<file path="src/rtl/ulpi_phy_responder.sv">
// PHY side of the ULPI register-access and RX CMD path: answers link TXCMD
// reads/writes with NXT/DIR timing, keeps the immediate register file, and
// drives queued RX CMD bytes.
module ulpi_phy_responder #(
   parameter logic [15:0] VENDOR_ID    = 16'h0424,
   parameter logic [15:0] PRODUCT_ID   = 16'h0009,
   parameter logic [7:0]  FUN_CTRL_RST = 8'h41,
   parameter logic [7:0]  OTG_CTRL_RST = 8'h06
) (
   input  logic       CLK_60M,
   input  logic       NRST_A_USB,
   input  logic [7:0] ULPI_DATA_I,
   output logic [7:0] ULPI_DATA_O,
   output logic       ULPI_DATA_OE,
   output logic       ULPI_DIR,
   output logic       ULPI_NXT,
   input  logic       ULPI_STP,
   input  logic       RXCMD_REQ,
   input  logic [7:0] RXCMD_VAL,
   output logic       RXCMD_DROP,
   output logic [7:0] FUN_CTRL,
   output logic [7:0] OTG_CTRL,
   output logic       PHY_RST
);

   localparam int unsigned DW = 8;
   localparam int unsigned AW = 6;

   localparam logic [3:0] ST_IDLE    = 4'd0;
   localparam logic [3:0] ST_W_ACK   = 4'd1;
   localparam logic [3:0] ST_W_DATA  = 4'd2;
   localparam logic [3:0] ST_W_STP   = 4'd3;
   localparam logic [3:0] ST_R_ACK   = 4'd4;
   localparam logic [3:0] ST_R_TA1   = 4'd5;
   localparam logic [3:0] ST_R_DATA  = 4'd6;
   localparam logic [3:0] ST_R_TA2   = 4'd7;
   localparam logic [3:0] ST_RX_TA1  = 4'd8;
   localparam logic [3:0] ST_RX_DATA = 4'd9;
   localparam logic [3:0] ST_RX_TA2  = 4'd10;

   localparam logic [2:0] TGT_NONE = 3'd0;
   localparam logic [2:0] TGT_FUN  = 3'd1;
   localparam logic [2:0] TGT_IFC  = 3'd2;
   localparam logic [2:0] TGT_OTG  = 3'd3;
   localparam logic [2:0] TGT_SCR  = 3'd4;

   localparam logic [1:0] OP_WR  = 2'd0;
   localparam logic [1:0] OP_SET = 2'd1;
   localparam logic [1:0] OP_CLR = 2'd2;

   localparam logic [AW-1:0] ADDR_EXT = 6'h2F;
   // Bit 5 of Function Control is the self-clearing PHY reset request.
   localparam logic [DW-1:0] FUN_MASK = 8'hDF;

   logic [3:0]    r_state, w_state_nxt;
   logic [AW-1:0] r_addr,  w_addr_nxt;
   logic [DW-1:0] r_wdata, w_wdata_nxt;
   logic          r_dir,   w_dir_nxt;
   logic          r_nxt,   w_nxt_nxt;
   logic          r_oe,    w_oe_nxt;
   logic [DW-1:0] r_dout,  w_dout_nxt;
   logic          w_commit;
   logic          w_consume;

   logic          r_pend_vld;
   logic [DW-1:0] r_pend;
   logic          r_drop;
   logic          r_phy_rst;

   logic [DW-1:0] r_fun, r_ifc, r_otg, r_scr;

   logic [2:0]    w_tgt;
   logic [1:0]    w_op;
   logic [DW-1:0] w_cur;
   logic [DW-1:0] w_new;
   logic [DW-1:0] w_rd_data;
   logic          w_is_txcmd;

   // Address decode into target register and alias operation
   always_comb begin
      w_tgt = TGT_NONE;
      w_op  = OP_WR;
      case (r_addr)
         6'h04: begin w_tgt = TGT_FUN; w_op = OP_WR;  end
         6'h05: begin w_tgt = TGT_FUN; w_op = OP_SET; end
         6'h06: begin w_tgt = TGT_FUN; w_op = OP_CLR; end
         6'h07: begin w_tgt = TGT_IFC; w_op = OP_WR;  end
         6'h08: begin w_tgt = TGT_IFC; w_op = OP_SET; end
         6'h09: begin w_tgt = TGT_IFC; w_op = OP_CLR; end
         6'h0A: begin w_tgt = TGT_OTG; w_op = OP_WR;  end
         6'h0B: begin w_tgt = TGT_OTG; w_op = OP_SET; end
         6'h0C: begin w_tgt = TGT_OTG; w_op = OP_CLR; end
         6'h16: begin w_tgt = TGT_SCR; w_op = OP_WR;  end
         6'h17: begin w_tgt = TGT_SCR; w_op = OP_SET; end
         6'h18: begin w_tgt = TGT_SCR; w_op = OP_CLR; end
         default: begin w_tgt = TGT_NONE; w_op = OP_WR; end
      endcase
   end

   // Current value of the addressed register, its post-write value, and read data
   always_comb begin
      w_cur = '0;
      case (w_tgt)
         TGT_FUN: w_cur = r_fun;
         TGT_IFC: w_cur = r_ifc;
         TGT_OTG: w_cur = r_otg;
         TGT_SCR: w_cur = r_scr;
         default: w_cur = '0;
      endcase

      case (w_op)
         OP_SET:  w_new = w_cur | r_wdata;
         OP_CLR:  w_new = w_cur & ~r_wdata;
         default: w_new = r_wdata;
      endcase

      case (r_addr)
         6'h00:   w_rd_data = VENDOR_ID[7:0];
         6'h01:   w_rd_data = VENDOR_ID[15:8];
         6'h02:   w_rd_data = PRODUCT_ID[7:0];
         6'h03:   w_rd_data = PRODUCT_ID[15:8];
         default: w_rd_data = w_cur;
      endcase
   end

   assign w_is_txcmd = ULPI_DATA_I[7] && (ULPI_DATA_I[5:0] != ADDR_EXT);

   // Next-state and next-output logic
   always_comb begin
      w_state_nxt = r_state;
      w_addr_nxt  = r_addr;
      w_wdata_nxt = r_wdata;
      w_dir_nxt   = r_dir;
      w_nxt_nxt   = r_nxt;
      w_oe_nxt    = r_oe;
      w_dout_nxt  = r_dout;
      w_commit    = 1'b0;
      w_consume   = 1'b0;

      case (r_state)
         ST_IDLE: begin
            if (!r_dir && w_is_txcmd) begin
               w_addr_nxt  = ULPI_DATA_I[5:0];
               w_nxt_nxt   = 1'b1;
               w_state_nxt = ULPI_DATA_I[6] ? ST_R_ACK : ST_W_ACK;
            end else if (!r_dir && (ULPI_DATA_I == 8'h00) && r_pend_vld) begin
               w_dir_nxt   = 1'b1;
               w_oe_nxt    = 1'b0;
               w_state_nxt = ST_RX_TA1;
            end
         end
         ST_W_ACK: begin
            if (ULPI_STP) begin
               w_nxt_nxt   = 1'b0;
               w_state_nxt = ST_IDLE;
            end else begin
               w_state_nxt = ST_W_DATA;
            end
         end
         ST_W_DATA: begin
            w_nxt_nxt = 1'b0;
            if (ULPI_STP) begin
               w_state_nxt = ST_IDLE;
            end else begin
               w_wdata_nxt = ULPI_DATA_I;
               w_state_nxt = ST_W_STP;
            end
         end
         ST_W_STP: begin
            if (ULPI_STP) begin
               w_commit    = 1'b1;
               w_state_nxt = ST_IDLE;
            end
         end
         ST_R_ACK: begin
            w_nxt_nxt = 1'b0;
            if (ULPI_STP) begin
               w_state_nxt = ST_IDLE;
            end else begin
               w_dir_nxt   = 1'b1;
               w_oe_nxt    = 1'b0;
               w_state_nxt = ST_R_TA1;
            end
         end
         ST_R_TA1: begin
            w_oe_nxt    = 1'b1;
            w_dout_nxt  = w_rd_data;
            w_state_nxt = ST_R_DATA;
         end
         ST_R_DATA: begin
            w_dir_nxt   = 1'b0;
            w_oe_nxt    = 1'b0;
            w_dout_nxt  = '0;
            w_state_nxt = ST_R_TA2;
         end
         ST_RX_TA1: begin
            w_oe_nxt    = 1'b1;
            w_nxt_nxt   = 1'b0;
            w_dout_nxt  = r_pend;
            w_consume   = 1'b1;
            w_state_nxt = ST_RX_DATA;
         end
         ST_RX_DATA: begin
            w_dir_nxt   = 1'b0;
            w_oe_nxt    = 1'b0;
            w_dout_nxt  = '0;
            w_state_nxt = ST_RX_TA2;
         end
         ST_R_TA2, ST_RX_TA2: begin
            w_state_nxt = ST_IDLE;
         end
         default: begin
            w_dir_nxt   = 1'b0;
            w_nxt_nxt   = 1'b0;
            w_oe_nxt    = 1'b0;
            w_dout_nxt  = '0;
            w_state_nxt = ST_IDLE;
         end
      endcase
   end

   // State and bus output registers
   always_ff @(posedge CLK_60M) begin
      if (!NRST_A_USB) begin
         r_state <= ST_IDLE;
         r_addr  <= '0;
         r_wdata <= '0;
         r_dir   <= 1'b0;
         r_nxt   <= 1'b0;
         r_oe    <= 1'b0;
         r_dout  <= '0;
      end else begin
         r_state <= w_state_nxt;
         r_addr  <= w_addr_nxt;
         r_wdata <= w_wdata_nxt;
         r_dir   <= w_dir_nxt;
         r_nxt   <= w_nxt_nxt;
         r_oe    <= w_oe_nxt;
         r_dout  <= w_dout_nxt;
      end
   end

   // Immediate register file and PHY reset pulse
   always_ff @(posedge CLK_60M) begin
      if (!NRST_A_USB) begin
         r_fun     <= FUN_CTRL_RST & FUN_MASK;
         r_ifc     <= 8'h00;
         r_otg     <= OTG_CTRL_RST;
         r_scr     <= 8'h00;
         r_phy_rst <= 1'b0;
      end else begin
         r_phy_rst <= w_commit && (w_tgt == TGT_FUN) && (w_op != OP_CLR) && r_wdata[5];
         if (w_commit) begin
            case (w_tgt)
               TGT_FUN: r_fun <= w_new & FUN_MASK;
               TGT_IFC: r_ifc <= w_new;
               TGT_OTG: r_otg <= w_new;
               TGT_SCR: r_scr <= w_new;
               default: ;
            endcase
         end
      end
   end

   // One-deep RX CMD slot; a request landing on the consume cycle is not a drop
   always_ff @(posedge CLK_60M) begin
      if (!NRST_A_USB) begin
         r_pend_vld <= 1'b0;
         r_pend     <= '0;
         r_drop     <= 1'b0;
      end else begin
         r_drop <= RXCMD_REQ && r_pend_vld && !w_consume;
         if (RXCMD_REQ) begin
            r_pend_vld <= 1'b1;
            r_pend     <= RXCMD_VAL;
         end else if (w_consume) begin
            r_pend_vld <= 1'b0;
         end
      end
   end

   assign ULPI_DATA_O  = r_dout;
   assign ULPI_DATA_OE = r_oe;
   assign ULPI_DIR     = r_dir;
   assign ULPI_NXT     = r_nxt;
   assign RXCMD_DROP   = r_drop;
   assign FUN_CTRL     = r_fun;
   assign OTG_CTRL     = r_otg;
   assign PHY_RST      = r_phy_rst;

endmodule

</file>
<file path="config.mk">
export PLATFORM = asap7
export DESIGN_NAME = ulpi_phy_responder
export DESIGN_NICKNAME = d
export VERILOG_FILES = /design/src/rtl/ulpi_phy_responder.sv
export SDC_FILE = /design/constraint.sdc
export NUM_CORES = 1
export LEC_CHECK = 0
export BUFFER_PORTS_ARGS = -buffer_cell BUFx2_ASAP7_75t_R
export CORE_MARGIN = 1
export CORE_UTILIZATION = 40
export CORNER = BC
export CTS_CLUSTER_DIAMETER = 5
export CTS_CLUSTER_SIZE = 20
export DETAILED_ROUTE_END_ITERATION = 12
export PLACE_DENSITY = 0.65
export SKIP_LAST_GASP = 1
export SLEW_MARGIN = 10
export SYNTH_ARGS = -nofsm -noshare
export SYNTH_HDL_FRONTEND = slang
export SYNTH_SLANG_ARGS = --single-unit
</file>
<file path="constraint.sdc">
# times in ps, capacitances in fF
create_clock -name CLK_60M -period 442 [get_ports CLK_60M]
set_input_delay 22.1 -clock CLK_60M [delete_from_list [all_inputs] [get_ports CLK_60M]]
set_output_delay 22.1 -clock CLK_60M [all_outputs]
set_load 3 [all_outputs]
</file>
<file path="asap7_excerpts/config.mk">
# Some lines of asap7/config.mk
# The design's config.mk overrides what is set with ?=.
export DONT_USE_CELLS          = *x1p*_ASAP7* *xp*_ASAP7*
export DONT_USE_CELLS          += SDF* ICG*
export PLACE_DENSITY ?= 0.60
export MIN_ROUTING_LAYER       ?= M2
export MIN_CLK_ROUTING_LAYER   ?= M4
export MAX_ROUTING_LAYER       ?= M7
</file>
<file path="asap7_excerpts/tech.lef">
# Some lines of asap7/lef/asap7_tech_1x_201209.lef
LAYER M1
  TYPE ROUTING ;
  DIRECTION VERTICAL ;
  PITCH 0.036 ;
  WIDTH 0.018 ;
END M1
LAYER M2
  TYPE ROUTING ;
  DIRECTION HORIZONTAL ;
  WIDTH 0.018 ;
  PITCH 0.045 0.036 ;
END M2
LAYER M3
  TYPE ROUTING ;
  DIRECTION VERTICAL ;
  PITCH 0.036 ;
  WIDTH 0.018 ;
END M3
LAYER M4
  TYPE ROUTING ;
  DIRECTION HORIZONTAL ;
  PITCH 0.048 ;
  WIDTH 0.024 ;
END M4
LAYER M5
  TYPE ROUTING ;
  DIRECTION VERTICAL ;
  PITCH 0.048 ;
  WIDTH 0.024 ;
END M5
LAYER M6
  TYPE ROUTING ;
  DIRECTION HORIZONTAL ;
  PITCH 0.064 ;
  WIDTH 0.032 ;
END M6
LAYER M7
  TYPE ROUTING ;
  DIRECTION VERTICAL ;
  PITCH 0.064 ;
  WIDTH 0.032 ;
  TYPE ROUTING ;
  DIRECTION VERTICAL ;
END M7
# Some lines of asap7/lef/asap7sc7p5t_28_R_1x_220121a.lef
SITE asap7sc7p5t
  CLASS CORE ;
  SIZE 0.054 BY 0.270 ;
END asap7sc7p5t
</file>
<file path="asap7_excerpts/setRC.tcl">
# Some lines of asap7/setRC.tcl
# Resistance in kohm and capacitance in fF, per um of wire. Final timing uses extracted values instead.
set_layer_rc -layer M2 -resistance 4.62311E-02 -capacitance 1.84542E-01
set_layer_rc -layer M3 -resistance 3.63251E-02 -capacitance 1.53955E-01
set_layer_rc -layer M4 -resistance 2.03083E-02 -capacitance 1.89434E-01
set_layer_rc -layer M5 -resistance 1.93005E-02 -capacitance 1.71593E-01
set_layer_rc -layer M6 -resistance 1.18619E-02 -capacitance 1.76146E-01
set_layer_rc -layer M7 -resistance 1.25311E-02 -capacitance 1.47030E-01
set_wire_rc -signal -resistance 3.23151E-02 -capacitance 1.73323E-01
set_wire_rc -clock -resistance 5.13971E-02 -capacitance 1.44549E-01
</file>
<file path="asap7_excerpts/cells.lib">
/* Parts of the Liberty data used for synthesis and timing (excerpt, values as in the source).
   Cells: for some kinds of gate, the type with the most instances after synthesis of the first run.
   Some cells of the worst setup path after layout of the first run are included. Delay tables are
   given for some arcs of that path, cut to the rows and columns near its slews and loads. Where
   several tables fit an arc's edges, the slowest sets its delay; tables that set no delay on this
   path are left out. Units and nominal conditions, the same in each file, are given once.
   Everything else is left out. */
/* asap7/lib/NLDM/asap7sc7p5t_AO_RVT_FF_nldm_211120.lib.gz */
library (asap7sc7p5t_AO_RVT_FF_nldm_211120) {
  delay_model : table_lookup;
  capacitive_load_unit (1,ff);
  leakage_power_unit : "1pW";
  time_unit : "1ps";
  voltage_unit : "1V";
  nom_temperature : 0;
  nom_voltage : 0.77;
  operating_conditions (PVT_0P77V_0C) {
    process : 1;
    temperature : 0;
    voltage : 0.77;
  }
  lu_table_template (delay_template_7x7_x1) {
    variable_1 : input_net_transition;
    variable_2 : total_output_net_capacitance;
  }
  cell (AO211x2_ASAP7_75t_R) {
    area : 0.23328;
    pin (Y) {
      direction : output;
      function : "(A1 * A2) + (B) + (C)";
      timing () {
        related_pin : "B";
        timing_sense : positive_unate;
        timing_type : combinational;
        when : "(A1 * !A2 * !C)";
        cell_fall (delay_template_7x7_x1) {
          index_1 ("5, 10");
          index_2 ("1.44, 2.88");
          values ( \
            "16.9285, 19.4275", \
            "18.0711, 20.5558" \
          );
        }
      }
    }
    pin (A1) {
      direction : input;
      capacitance : 0.99904;
      rise_capacitance : 0.983469;
      fall_capacitance : 0.99904;
    }
    pin (A2) {
      direction : input;
      capacitance : 0.946684;
      rise_capacitance : 0.937693;
      fall_capacitance : 0.946684;
    }
    pin (B) {
      direction : input;
      capacitance : 0.903784;
      rise_capacitance : 0.888468;
      fall_capacitance : 0.903784;
    }
    pin (C) {
      direction : input;
      capacitance : 0.944065;
      rise_capacitance : 0.944065;
      fall_capacitance : 0.942056;
    }
  }
}
/* asap7/lib/NLDM/asap7sc7p5t_INVBUF_RVT_FF_nldm_220122.lib.gz */
library (asap7sc7p5t_INVBUF_RVT_FF_nldm_211120) {
  lu_table_template (delay_template_7x7_x1) {
    variable_1 : input_net_transition;
    variable_2 : total_output_net_capacitance;
  }
  cell (INVx1_ASAP7_75t_R) {
    area : 0.04374;
    leakage_power () {
      value : 32.6162;
    }
    pin (Y) {
      direction : output;
      function : "!A";
      timing () {
        related_pin : "A";
        timing_sense : negative_unate;
        timing_type : combinational;
        cell_rise (delay_template_7x7_x1) {
          index_1 ("40, 80, 160");
          index_2 ("2.88, 5.76");
          values ( \
            "21.4407, 30.6086", \
            "28.861, 41.2033", \
            "39.0587, 55.8996" \
          );
        }
      }
    }
    pin (A) {
      direction : input;
      capacitance : 0.683716;
      rise_capacitance : 0.683678;
      fall_capacitance : 0.683716;
    }
  }
}
/* asap7/lib/NLDM/asap7sc7p5t_OA_RVT_FF_nldm_211120.lib.gz */
library (asap7sc7p5t_OA_RVT_FF_nldm_211120) {
  cell (OA211x2_ASAP7_75t_R) {
    area : 0.11664;
    leakage_power () {
      value : 109.87;
    }
    pin (Y) {
      direction : output;
      function : "(A1 * B * C) + (A2 * B * C)";
    }
    pin (A1) {
      direction : input;
      capacitance : 0.541166;
      rise_capacitance : 0.536639;
      fall_capacitance : 0.541166;
    }
    pin (A2) {
      direction : input;
      capacitance : 0.570419;
      rise_capacitance : 0.570067;
      fall_capacitance : 0.570419;
    }
    pin (B) {
      direction : input;
      capacitance : 0.437017;
      rise_capacitance : 0.437017;
      fall_capacitance : 0.430291;
    }
    pin (C) {
      direction : input;
      capacitance : 0.447261;
      rise_capacitance : 0.447261;
      fall_capacitance : 0.439142;
    }
  }
}
/* asap7/lib/NLDM/asap7sc7p5t_SIMPLE_RVT_FF_nldm_211120.lib.gz */
library (asap7sc7p5t_SIMPLE_RVT_FF_nldm_250407) {
  lu_table_template (delay_template_7x7) {
    variable_1 : input_net_transition;
    variable_2 : total_output_net_capacitance;
  }
  cell (AND2x2_ASAP7_75t_R) {
    area : 0.08748;
    pin (Y) {
      direction : output;
      function : "(A * B)";
      timing () {
        related_pin : "B";
        timing_sense : positive_unate;
        timing_type : combinational;
        cell_fall (delay_template_7x7) {
          index_1 ("40, 80, 160");
          index_2 ("1.44, 2.88");
          values ( \
            "23.5796, 25.9486", \
            "30.38, 32.9329", \
            "40.1348, 43.0062" \
          );
        }
      }
    }
    pin (A) {
      direction : input;
      capacitance : 0.565527;
      rise_capacitance : 0.565527;
      fall_capacitance : 0.554236;
    }
    pin (B) {
      direction : input;
      capacitance : 0.577011;
      rise_capacitance : 0.576139;
      fall_capacitance : 0.577011;
    }
  }
  cell (NAND2x1_ASAP7_75t_R) {
    area : 0.08748;
    cell_leakage_power : 73.0228;
    leakage_power () {
      value : 73.0228;
    }
    pin (Y) {
      direction : output;
      function : "(!A) + (!B)";
    }
    pin (A) {
      direction : input;
      capacitance : 1.07898;
      rise_capacitance : 1.07898;
      fall_capacitance : 1.04531;
    }
    pin (B) {
      direction : input;
      capacitance : 1.08055;
      rise_capacitance : 1.07894;
      fall_capacitance : 1.08055;
    }
  }
  cell (OR4x1_ASAP7_75t_R) {
    area : 0.10206;
    pin (Y) {
      direction : output;
      function : "(A) + (B) + (C) + (D)";
      timing () {
        related_pin : "D";
        timing_sense : positive_unate;
        timing_type : combinational;
        cell_fall (delay_template_7x7) {
          index_1 ("20, 40");
          index_2 ("2.88, 5.76, 11.52, 23.04");
          values ( \
            "35.3639, 43.2724, 57.4055, 84.3501", \
            "37.8695, 45.8455, 59.9948, 86.9274" \
          );
        }
      }
    }
    pin (A) {
      direction : input;
      capacitance : 0.65693;
      rise_capacitance : 0.65693;
      fall_capacitance : 0.65538;
    }
    pin (B) {
      direction : input;
      capacitance : 0.613645;
      rise_capacitance : 0.602144;
      fall_capacitance : 0.613645;
    }
    pin (C) {
      direction : input;
      capacitance : 0.612334;
      rise_capacitance : 0.599666;
      fall_capacitance : 0.612334;
    }
    pin (D) {
      direction : input;
      capacitance : 0.630443;
      rise_capacitance : 0.61667;
      fall_capacitance : 0.630443;
    }
  }
}
/* asap7/lib/NLDM/asap7sc7p5t_SEQ_RVT_FF_nldm_220123.lib */
library (asap7sc7p5t_SEQ_RVT_FF_nldm_220123) {
  lu_table_template (delay_template_7x7) {
    variable_1 : input_net_transition;
    variable_2 : total_output_net_capacitance;
  }
  cell (DFFHQNx1_ASAP7_75t_R) {
    area : 0.2916;
    leakage_power () {
      value : 150.698;
    }
    pin (QN) {
      direction : output;
      function : "IQN";
      timing () {
        related_pin : "CLK";
        timing_sense : non_unate;
        timing_type : rising_edge;
        cell_fall (delay_template_7x7) {
          index_1 ("10, 20");
          index_2 ("5.76, 11.52");
          values ( \
            "51.954, 66.7169", \
            "54.6668, 69.46" \
          );
        }
      }
    }
    pin (CLK) {
      direction : input;
      capacitance : 0.52201;
      rise_capacitance : 0.517449;
      fall_capacitance : 0.52201;
    }
    pin (D) {
      direction : input;
      capacitance : 0.62135;
      rise_capacitance : 0.62135;
      fall_capacitance : 0.619256;
    }
    ff (IQN,IQNN) {
      clocked_on : "CLK";
      next_state : "!D";
    }
  }
}
</file>
Cells and area after synthesis of the first run, for the excerpt's cell types

Cells by type:

| cell             | count | total area (sq um) |
|---|---|---|
| DFFHQNx1         | 76    | 22.162 |
| NAND2x1          | 58    | 5.074 |
| INVx1            | 56    | 2.449 |
| OA211x2          | 48    | 5.599 |
| OR4x1            | 14    | 1.429 |
| AND2x2           | 14    | 1.225 |
| AO211x2          | 4     | 0.933 |
| other types (37) | 178   | 20.543 |
| total            | 448   | 59.414 |

Slew, load and delay along the final worst setup path of the first run

With extracted wires. A load is pins plus wire; the timer also models wire resistance, so a delay can differ from the table's value at that load.

Path kind: reg-to-reg
Clock arrival at the launching flip-flop: 47.2 ps

Arc by arc:

| cell     | pins      | edges        | input wire delay (ps) | slew at the input (ps) | load capacitance (fF) | arc delay (ps) | output arrival (ps) |
|---|---|---|---|---|---|---|---|
| DFFHQNx1 | CLK -> QN | rise -> fall | 0.0                   | 17.5                   | 9.67                  | 63.3           | 110.4 |
| INVx1    | A -> Y    | fall -> rise | 1.3                   | 60.3                   | 4.97                  | 32.8           | 144.6 |
| NAND2x1  | A -> Y    | rise -> fall | 0.3                   | 44.2                   | 4.53                  | 19.7           | 164.6 |
| OR4x1    | D -> Y    | fall -> fall | 0.4                   | 38.6                   | 3.77                  | 39.6           | 204.6 |
| OR4x1    | D -> Y    | fall -> fall | 1.2                   | 27.7                   | 14.08                 | 63.0           | 268.8 |
| AND2x2   | B -> Y    | fall -> fall | 2.1                   | 79.9                   | 1.07                  | 29.7           | 300.5 |
| AO211x2  | B -> Y    | fall -> fall | 0.1                   | 8.7                    | 0.74                  | 16.6           | 317.2 |

Arrival: 317.2 ps
Required time: 488.2 ps
Path slack: 171.0 ps

==> flow_summary.yaml, run 1 <==
worst_setup_path:
  critPathRequiredTime_ps: 488
  cpPeakStageDelay_ps: 63
  cpMostUsedCell: "OR4x1_ASAP7_75t_R"
  path_cells: "INVx1 -> NAND2x1 -> OR4x1 -> OR4x1 -> AND2x2 -> AO211x2"
  crit_fanout: 14
  cp-start-kind: "flip-flop"
  critPathSlowestCell: "DFFHQNx1_ASAP7_75t_R"
  critPathCaptureType: "flip-flop"
  worstPathArrival_ps: 317
  timing.critical_path.buf_inv: 1
  setup.worst_path.class: "reg -> reg"
  critical_path.top_delay_family: "simple AND/OR/NAND/NOR gates"
placed_design:
  placedCellCount: 554
  port_buffers: 47
  dpl.hpwl_um: 867
  gp_routability_congestion: 0.556
cells_and_area:
  finalNetCount: 514
  layout-area-overhead-vs-synth_pct: 11.0
  layout_common_cells: "DFFHQNx1_ASAP7_75t_R (76), BUFx2_ASAP7_75t_R (65), NAND2x1_ASAP7_75t_R (58)"
  antennaDiodeCount: 0
  final.fill_count: 711
  utilization_pct: 45.7
  drive_above_1_share_pct: 41.4
  leading_cell_type_in_the_layout_fill_and_taps_excluded: "DFFHQNx1_ASAP7_75t_R"
  instances_no_fill: 586
drt:
  vias_per_cell: 7.24
  drtPass1Iterations: 3
  drt_iter0_drc: 119
  wire_per_inst_um: 2.03
  total_vias_in_the_final_route: 4243
  post-route-drc-count: 0
  drt.antenna.violating_nets: 0
  route.m4.wl_um: 102
  m3_wl_um: 566
  m2_length_um: 486
  routed_wirelength_um: 1190
run:
  drv_cap: 0
worst_hold_path:
  min-delay-path-class: "in -> reg"
cts:
  clock_latency_ps: 48
  clk_pin_slew_worst_setup_hold_paths_ps: 19
  clock_sink_count: 76
  clock_tree.buffer_depth: 2
  post_cts.repair.setup_buffers: 0
  postCtsHoldBufs: 16
  cts_inserted_buffers: 9
  htree_num_levels: 3
  post_cts_resize_count: 0
  tritoncts_clock_tree: "done"
  clock-root-buffer: "BUFx4_ASAP7_75t_R"
yosys:
  synth-seq-cells: 76
  synth_cells: 448
  syn-num-nets: 468
  yosysWarnings: 1
  synth.avg_cell_area_um2: 0.133
  ys_dominant_reg_cell: "DFFHQNx1_ASAP7_75t_R"
  synth_simple_gate_area_share_pct: 24.3
  main_combinational_cell_family_by_area_after_synthesis: "compound AO/OA/AOI/OAI gates"
  yosys.area_share.adder_pct: 0.442
  asyncSetResetFlopFracSynth_pct: 0
  synth_compound_area_share_pct: 27.3
  synth_cell_type_count: 44
  synth_xor_xnor_area_share_pct: 1.35
  synth.yosys.seq_area_share_pct: 37.3
  synthesis.area_um2: 59.4
sta:
  achievable-frequency_ghz: 3.69
  finalMaxSlewViolations: 0
  fin_tns_setup_ps: 0
  post-route-min-period_ps: 271
  grt_setup_unrepaired: "no"
  final_min_period_over_clock_period_pct: 61.3
  timing_hold_violations_final: 0
  max_slew_headroom_pct: 62.3
  finalSetupViolations: 0
  worst-slew-pin-transition_ps: 121
  final.setup_skew_ps: 3.11
floorplan:
  fp.dieH_um: 14.2
  placeableCoreArea_um2: 144
  floorplan.die_area_um2: 201
  starting_density_of_the_core_pct: 41.2
  io-pin-count: 49
  core.rowCount: 44
  fp.dieW_um: 14.2
global_route:
  grt-ovfl-total: 0
  global_route.usage.total_pct: 7.48
  grt_max_degree: 64
  grt_first_pass_wirelength_um: 1900
  grt_pass1_vias: 3889
pwr:
  worst_ir_drop_vdd_mv: 2.97
  power_per_cell_area_nw_per_um2: 15000
  total_leakage_power_nw: 41.4
  power_w: 0.000989
status:
  outcome: "complete, no violations"
[cell type report]
cell class                 instances  area, um^2  share of cell area, %
clock inverter                     2       0.175                  0.265
tap                               88        2.57                   3.89
tie                                1      0.0437                 0.0663
inverter                          61        2.84                   4.31
multi-input combinational        280        31.8                   48.1
timing repair buffer              65        4.75                   7.21
clock buffer                      13        1.66                   2.52
sequential                        76        22.2                   33.6
[synth_stat cells (2+ instances only)]
cell                  instances  area share (%)
DFFHQNx1_ASAP7_75t_R         76              37
NAND2x1_ASAP7_75t_R          58             8.5
INVx1_ASAP7_75t_R            56             4.1
OA211x2_ASAP7_75t_R          48             9.4
BUFx2_ASAP7_75t_R            17             2.1
AND2x2_ASAP7_75t_R           14             2.1
OR4x1_ASAP7_75t_R            14             2.4
OR3x1_ASAP7_75t_R            13             1.9
NOR2x1_ASAP7_75t_R           12             1.8
OA222x2_ASAP7_75t_R          11             3.2
AND4x1_ASAP7_75t_R           10             1.7
AO21x1_ASAP7_75t_R            9             1.3
OA21x2_ASAP7_75t_R            9             1.5
OA22x2_ASAP7_75t_R            9             2.2
BUFx3_ASAP7_75t_R             8             1.2
OAI21x1_ASAP7_75t_R           8             1.6
OAI22x1_ASAP7_75t_R           8             2.0
AND3x1_ASAP7_75t_R            6            0.88
AND5x1_ASAP7_75t_R            6             1.2
AO211x2_ASAP7_75t_R           4             1.6
AO32x1_ASAP7_75t_R            4            0.79
AOI211x1_ASAP7_75t_R          4             1.2
OR2x2_ASAP7_75t_R             4            0.59
AOI21x1_ASAP7_75t_R           3            0.59
BUFx6f_ASAP7_75t_R            3            0.74
INVx4_ASAP7_75t_R             3            0.44
NAND2x2_ASAP7_75t_R           3            0.74
XNOR2x2_ASAP7_75t_R           3            0.81
AND4x2_ASAP7_75t_R            2            0.39
AO221x2_ASAP7_75t_R           2            0.54
BUFx4f_ASAP7_75t_R            2            0.39
MAJx2_ASAP7_75t_R             2            0.44
NAND3x1_ASAP7_75t_R           2            0.54
NAND3x2_ASAP7_75t_R           2            0.98
OA33x2_ASAP7_75t_R            2            0.49
OR3x2_ASAP7_75t_R             2            0.34
XOR2x2_ASAP7_75t_R            2            0.54
[flip-flops by register name (all words and copies together) (netlist names), named ones only]
name,flops
FUN_CTRL,7
OTG_CTRL,8
PHY_RST,1
RXCMD_DROP,1
ULPI_DATA_O,8
ULPI_DATA_OE,1
ULPI_DIR,1
ULPI_NXT,1
r_addr,6
r_ifc,8
r_pend,8
r_pend_vld,1
r_scr,8
r_state,4
r_wdata,8
[worst paths after layout]
check	startpoint	endpoint	slack, ps	cells past startpoint
setup / recovery	r_state[1]	OTG_CTRL[1]	171	6
hold / removal	RXCMD_VAL[2]	r_pend[2]	4	3
hold reg to reg	ULPI_DATA_OE	ULPI_DATA_OE	42	1
setup reg to reg	r_state[1]	OTG_CTRL[1]	171	6
[routing by layer]
layer,part of all wire [%],GRT usage (%),up-vias
M4,8.6,2.43,35
M1,-,-,1692
M5,2.8,2.15,0
M3,48,14.4,202
M6,0,0,0
M2,41,17.5,2314
M7,0,0,-
[cell families (layout without fill, tap and decap cells)]
family | after synthesis | in the layout
simple gates | 149 | 149
compound gates | 124 | 124
buf+inv | 91 | 141
flops | 76 | 76
xor+xnor | 5 | 5
fa+ha+maj | 2 | 2
other cells | 1 | 1
[report_power, final]
part	internal, W	switching, W	leakage (nW)	total, W
logic	0.000180	0.000236	27.6	0.000416
registers	0.000329	0.0000547	12.3	0.000384
clock network	0.0000953	0.0000937	1.49	0.000189
[through the flow]
step | instance area [um^2] | worst slack, ps | hold slack, ps
floorplan | 59.4 | 233 | 21.6
global placement | 62.9 | 161 | 36.3
detailed placement | 62.9 | 162 | 36.3
CTS | 65.9 | 174 | 1.37
global route | 66.0 | 162 | 1.72
finish | 66.0 | 171 | 4.17
[worst register-to-register path, stage by stage (launching register included)]
cell	delay, ps
DFFHQNx1_ASAP7_75t_R	63
INVx1_ASAP7_75t_R	34
NAND2x1_ASAP7_75t_R	20
OR4x1_ASAP7_75t_R	40
OR4x1_ASAP7_75t_R	64
AND2x2_ASAP7_75t_R	32
AO211x2_ASAP7_75t_R	17
No activity file was read; power rests on OpenSTA's default activity.
==> inputs of run 2 (changes only) <==
--- a/config.mk
+++ b/config.mk
@@ -12,7 +12,7 @@
 export CTS_CLUSTER_DIAMETER = 5
 export CTS_CLUSTER_SIZE = 20
 export DETAILED_ROUTE_END_ITERATION = 12
-export PLACE_DENSITY = 0.65
+export PLACE_DENSITY = 0.67
 export SKIP_LAST_GASP = 1
 export SLEW_MARGIN = 10
 export SYNTH_ARGS = -nofsm -noshare
==> constraint.sdc (replaced) <==
# times in ps, capacitances in fF
create_clock -name CLK_60M -period 230 [get_ports CLK_60M]
set_input_delay 11.5 -clock CLK_60M [delete_from_list [all_inputs] [get_ports CLK_60M]]
set_output_delay 11.5 -clock CLK_60M [all_outputs]
set_load 3 [all_outputs]
==> flow_summary.yaml, run 2 (synthesized netlist as in run 1, its figures left out) <==
cells_and_area:
  drive_above_1_share_pct: 45.6
  multi_input_area_um2: 31.8
  layout-area-overhead-vs-synth_pct: 17.5
  utilization_pct: 48.4
  layout_common_cells: "BUFx2_ASAP7_75t_R (82), DFFHQNx1_ASAP7_75t_R (76), NAND2x1_ASAP7_75t_R (58)"
  antennaDiodeCount: 0
  seqCellArea_um2: 22.2
  cell_area_after_layout_um2: 69.8
  finalNetCount: 552
  leading_cell_type_in_the_layout_fill_and_taps_excluded: "BUFx2_ASAP7_75t_R"
  final.fill_count: 707
global_route:
  grt-ovfl-total: 0
  grt_pass1_vias: 4208
  grt_first_pass_wirelength_um: 1990
  grt_max_degree: 41
  global_route.usage.total_pct: 7.86
sta:
  worst-slew-pin-transition_ps: 93.9
  timing_hold_violations_final: 0
  final_min_period_over_clock_period_pct: 93.1
  grt_setup_unrepaired: "no"
  finalSetupViolations: 0
  post-route-min-period_ps: 214
  finalMaxSlewViolations: 0
  fin_tns_setup_ps: 0
  achievable-frequency_ghz: 4.67
  max_slew_headroom_pct: 70.7
  final.setup_skew_ps: 3.71
drt:
  total_vias_in_the_final_route: 4510
  drt.antenna.violating_nets: 0
  drtPass1Iterations: 4
  drt_iter0_drc: 120
  post-route-drc-count: 0
  vias_per_cell: 7.22
  wire_per_inst_um: 2.01
  routed_wirelength_um: 1260
pwr:
  worst_ir_drop_vdd_mv: 6.89
  power_w: 0.00207
  power_frac_seq_pct: 34.6
  power_per_cell_area_nw_per_um2: 29600
  total_leakage_power_nw: 45.4
  power.clock.fraction_pct: 22.9
  comb_power_share_pct: 42.6
  cell_internal_pwr_w: 0.00130
  power_switching_w: 0.000763
  power.switching_fraction_pct: 36.9
worst_setup_path:
  critPathRequiredTime_ps: 270
  critPathCaptureType: "flip-flop"
  worstPathArrival_ps: 254
  setup.worst_path.class: "reg -> reg"
  cp-start-kind: "flip-flop"
  crit_fanout: 14
placed_design:
  dpl.hpwl_um: 935
  port_buffers: 47
  placed_cell_area_um2: 64.7
  gp_routability_congestion: 0.551
floorplan:
  io-pin-count: 49
  placeableCoreArea_um2: 144
  fp.dieW_um: 14.2
  core.rowCount: 44
  starting_density_of_the_core_pct: 41.2
  fp.dieH_um: 14.2
  floorplan.die_area_um2: 201
cts:
  clock_tree.buffer_depth: 2
  post_cts_resize_count: 0
  post_cts.repair.setup_buffers: 0
  clock-root-buffer: "BUFx4_ASAP7_75t_R"
  postCtsHoldBufs: 35
  clock_latency_ps: 48
  htree_num_levels: 3
  clk_pin_slew_worst_setup_hold_paths_ps: 20
  cts_inserted_buffers: 9
  clock_sink_count: 76
  tritoncts_clock_tree: "done"
run:
  drv_cap: 0
status:
  outcome: "complete, no violations"
worst_hold_path:
  min-delay-path-class: "in -> reg"
[run 2: cell types whose count changed in the layout (fill, tap and decap cells not counted)]
cell / delta
BUFx2_ASAP7_75t_R: +17
BUFx3_ASAP7_75t_R: +19
BUFx4f_ASAP7_75t_R: -1
BUFx6f_ASAP7_75t_R: +1
BUFx12_ASAP7_75t_R: +2
BUFx24_ASAP7_75t_R: +1
[run 2: worst paths after layout]
kind	startpoint	end	slack, ps	cells after the start
max	r_state[3]	flip-flop	16	7
min	ULPI_DATA_I[3]	r_wdata[3]	4	3
max reg2reg	r_state[3]	flip-flop	16	7
min reg2reg	ULPI_DATA_OE	ULPI_DATA_OE	42	1
[run 2: power groups by stage]
stage	clock network [W]	registers, W	logic [W]
after floorplan	0	0.000709	0.000765
after global placement	0	0.000733	0.000852
after detailed placement	0	0.000734	0.000860
after CTS	0.000476	0.000714	0.000875
after global routing	0.000491	0.000718	0.000914
final	0.000473	0.000714	0.000879
[run 2: worst max-delay path: stages (launching register included)]
cell and delay, ps:
DFFHQNx1_ASAP7_75t_R 56, NAND2x2_ASAP7_75t_R 12, OR2x6_ASAP7_75t_R 26, OR2x2_ASAP7_75t_R 21
AO221x2_ASAP7_75t_R 33, INVx4_ASAP7_75t_R 11, AND5x1_ASAP7_75t_R 31, OR3x1_ASAP7_75t_R 12
[run 2: stage by stage]
step	worst slack (ps)	std cells	hold slack, ps
2_1_floorplan	20.9	448	11.0
3_3_place_gp	19.3	574	25.6
3_5_place_dp	17.6	574	25.8
4_1_cts	18.7	625	2.77
5_1_grt	12.4	625	2.57
6_report	15.8	625	4.13
[run 2: per-layer routing]
metal | routed length [um] | track usage (%) | up-vias
M1 | - | - | 1769
M2 | 493 | 17.6 | 2429
M3 | 616 | 15.9 | 269
M4 | 106 | 1.94 | 43
M5 | 41 | 2.76 | 0
M6 | 0 | 0 | 0
M7 | 0 | 0 | -
[run 2: layout make-up]
class                           instances  share of cell area (%)
Tap cell                               88                    3.68
Sequential cell                        76                    31.8
Multi-Input combinational cell        280                    45.5
Clock inverter                          2                   0.251
Tie cell                                1                  0.0627
Inverter                               61                    4.07
Clock buffer                           14                    3.41
Timing Repair Buffer                  103                    11.3
==> inputs of run 3 (changes only) <==
--- a/config.mk
+++ b/config.mk
@@ -12,6 +12,7 @@
 export CTS_CLUSTER_DIAMETER = 5
 export CTS_CLUSTER_SIZE = 20
 export DETAILED_ROUTE_END_ITERATION = 12
+export HOLD_SLACK_MARGIN = 6.0
 export PLACE_DENSITY = 0.67
 export SKIP_LAST_GASP = 1
 export SLEW_MARGIN = 10
==> flow_summary.yaml, run 3 (synthesized netlist as in run 1, its figures left out) <==
status:
  outcome: "complete, no violations"
placed_design:
  placed_cell_area_um2: 64.7
  worst_slack_at_placement_ps: 17.6
  port_buffers: 47
  dpl.hpwl_um: 935
  gp_routability_congestion: 0.551
worst_setup_path:
  worst_reg2reg_path_depth: 7
  crit_fanout: 14
  critPathRequiredTime_ps: 270
  setup.worst_path.class: "reg -> reg"
  critPathCaptureType: "flip-flop"
  cp-start-kind: "flip-flop"
  worst-r2r-setup-slack_ps: 15
  worstPathArrival_ps: 254
  launch_instance_of_the_worst_register_to_register_path: "r_state[3]"
  crit_start: "r_state[3]"
worst_hold_path:
  min-delay-path-class: "in -> reg"
drt:
  wire_per_inst_um: 2.02
  total_vias_in_the_final_route: 4570
  vias_per_cell: 7.20
  drt.antenna.violating_nets: 0
  post-route-drc-count: 0
  routed_wirelength_um: 1280
  drtPass1Iterations: 4
  drt_iter0_drc: 120
global_route:
  grt_first_pass_wirelength_um: 2040
  grt_max_degree: 41
  grt_pass1_vias: 4300
  global_route.usage.total_pct: 8.07
  grt-ovfl-total: 0
cells_and_area:
  seqCellArea_um2: 22.2
  antennaDiodeCount: 0
  multi_input_area_um2: 31.8
  leading_cell_type_in_the_layout_fill_and_taps_excluded: "BUFx2_ASAP7_75t_R"
  layout_common_cells: "BUFx2_ASAP7_75t_R (92), DFFHQNx1_ASAP7_75t_R (76), NAND2x1_ASAP7_75t_R (58)"
  cell_area_after_layout_um2: 70.5
  layout-area-overhead-vs-synth_pct: 18.7
  drive_above_1_share_pct: 46.6
  final.fill_count: 716
  finalNetCount: 562
floorplan:
  floorplan.die_area_um2: 201
  fp.dieW_um: 14.2
  core.rowCount: 44
  io-pin-count: 49
  fp.dieH_um: 14.2
  starting_density_of_the_core_pct: 41.2
  placeableCoreArea_um2: 144
sta:
  grt_setup_unrepaired: "no"
  worst-slew-pin-transition_ps: 95.7
  final.setup_skew_ps: 3.44
  fin_tns_setup_ps: 0
  max_slew_headroom_pct: 70.1
  post-route-min-period_ps: 215
  final_min_period_over_clock_period_pct: 93.3
  finalSetupViolations: 0
  postLayoutSetupSlackWorst_ps: 15.5
  achievable-frequency_ghz: 4.66
  timing_hold_violations_final: 0
  finalMaxSlewViolations: 0
cts:
  clock_latency_ps: 48
  post_cts_resize_count: 0
  tritoncts_clock_tree: "done"
  clk_pin_slew_worst_setup_hold_paths_ps: 20
  post_cts.repair.setup_buffers: 0
  clock-root-buffer: "BUFx4_ASAP7_75t_R"
  clock_sink_count: 76
  cts_inserted_buffers: 9
  htree_num_levels: 3
  clock_tree.buffer_depth: 2
pwr:
  worst_ir_drop_vdd_mv: 6.89
  power_w: 0.00207
  total_leakage_power_nw: 45.9
  power_per_cell_area_nw_per_um2: 29400
run:
  drv_cap: 0
-- run 3: cell count changes in the layout (fill, tap and decap cells not counted) --
| cell | before | now |
|---|---|---|
| BUFx2_ASAP7_75t_R | 82 | 92 |
-- run 3: timing repair --
action                     CTS  global route
setup endpoints to repair    0             0
hold endpoints to repair    25             0
hold buffers                45             0
-- run 3: where the power goes --
| part | internal, W | switching [W] | leakage [nW] | total (W) |
|---|---|---|---|---|
| logic | 0.000392 | 0.000493 | 31.3 | 0.000885 |
| clock network | 0.000283 | 0.000191 | 2.27 | 0.000474 |
| registers | 0.000632 | 0.0000824 | 12.3 | 0.000714 |
-- run 3: metal layers --
metal	vias up	wire length, um	track usage, %	share of wire, %
M7	-	0	0	0
M6	0	0	0	0
M5	0	42	2.76	3.3
M4	43	115	1.94	9.0
M3	261	628	16.5	49
M2	2477	495	18.0	39
M1	1789	-	-	-
-- run 3: worst min-delay path by stage --
stage	endpoint	slack, ps	cells past startpoint	startpoint
CTS	r_state[0]	8	5	ULPI_DATA_I[6]
global route	r_state[0]	8	5	ULPI_DATA_I[6]
detailed placement	RXCMD_DROP	26	2	RXCMD_REQ
finish	r_state[0]	9	5	ULPI_DATA_I[6]
floorplan	RXCMD_DROP	11	1	RXCMD_REQ
global placement	RXCMD_DROP	26	2	RXCMD_REQ
-- run 3: layout make-up --
type,instances,area share (%)
clock buffer,14,3.37
multi-input combinational,280,45.0
clock inverter,2,0.248
inverter,61,4.03
tap,88,3.64
sequential,76,31.4
timing repair buffer,113,12.2
tie,1,0.0620
-- run 3: metrics by stage --
stage / std cells / util (%) / hold slack [ps]
finish: 635 / 48.9 / 8.89
global route: 635 / 48.9 / 7.53
CTS: 635 / 48.9 / 7.89
detailed placement: 574 / 44.8 / 25.8
global placement: 574 / 44.8 / 25.6
floorplan: 448 / - / 11.0
-- run 3: worst max-delay path, cell delays in order (launching register included) --
cell and delay, ps:
DFFHQNx1_ASAP7_75t_R 56, NAND2x2_ASAP7_75t_R 12, OR2x6_ASAP7_75t_R 26, OR2x2_ASAP7_75t_R 21, AO221x2_ASAP7_75t_R 37, INVx4_ASAP7_75t_R 9
AND5x1_ASAP7_75t_R 29, OR3x1_ASAP7_75t_R 13
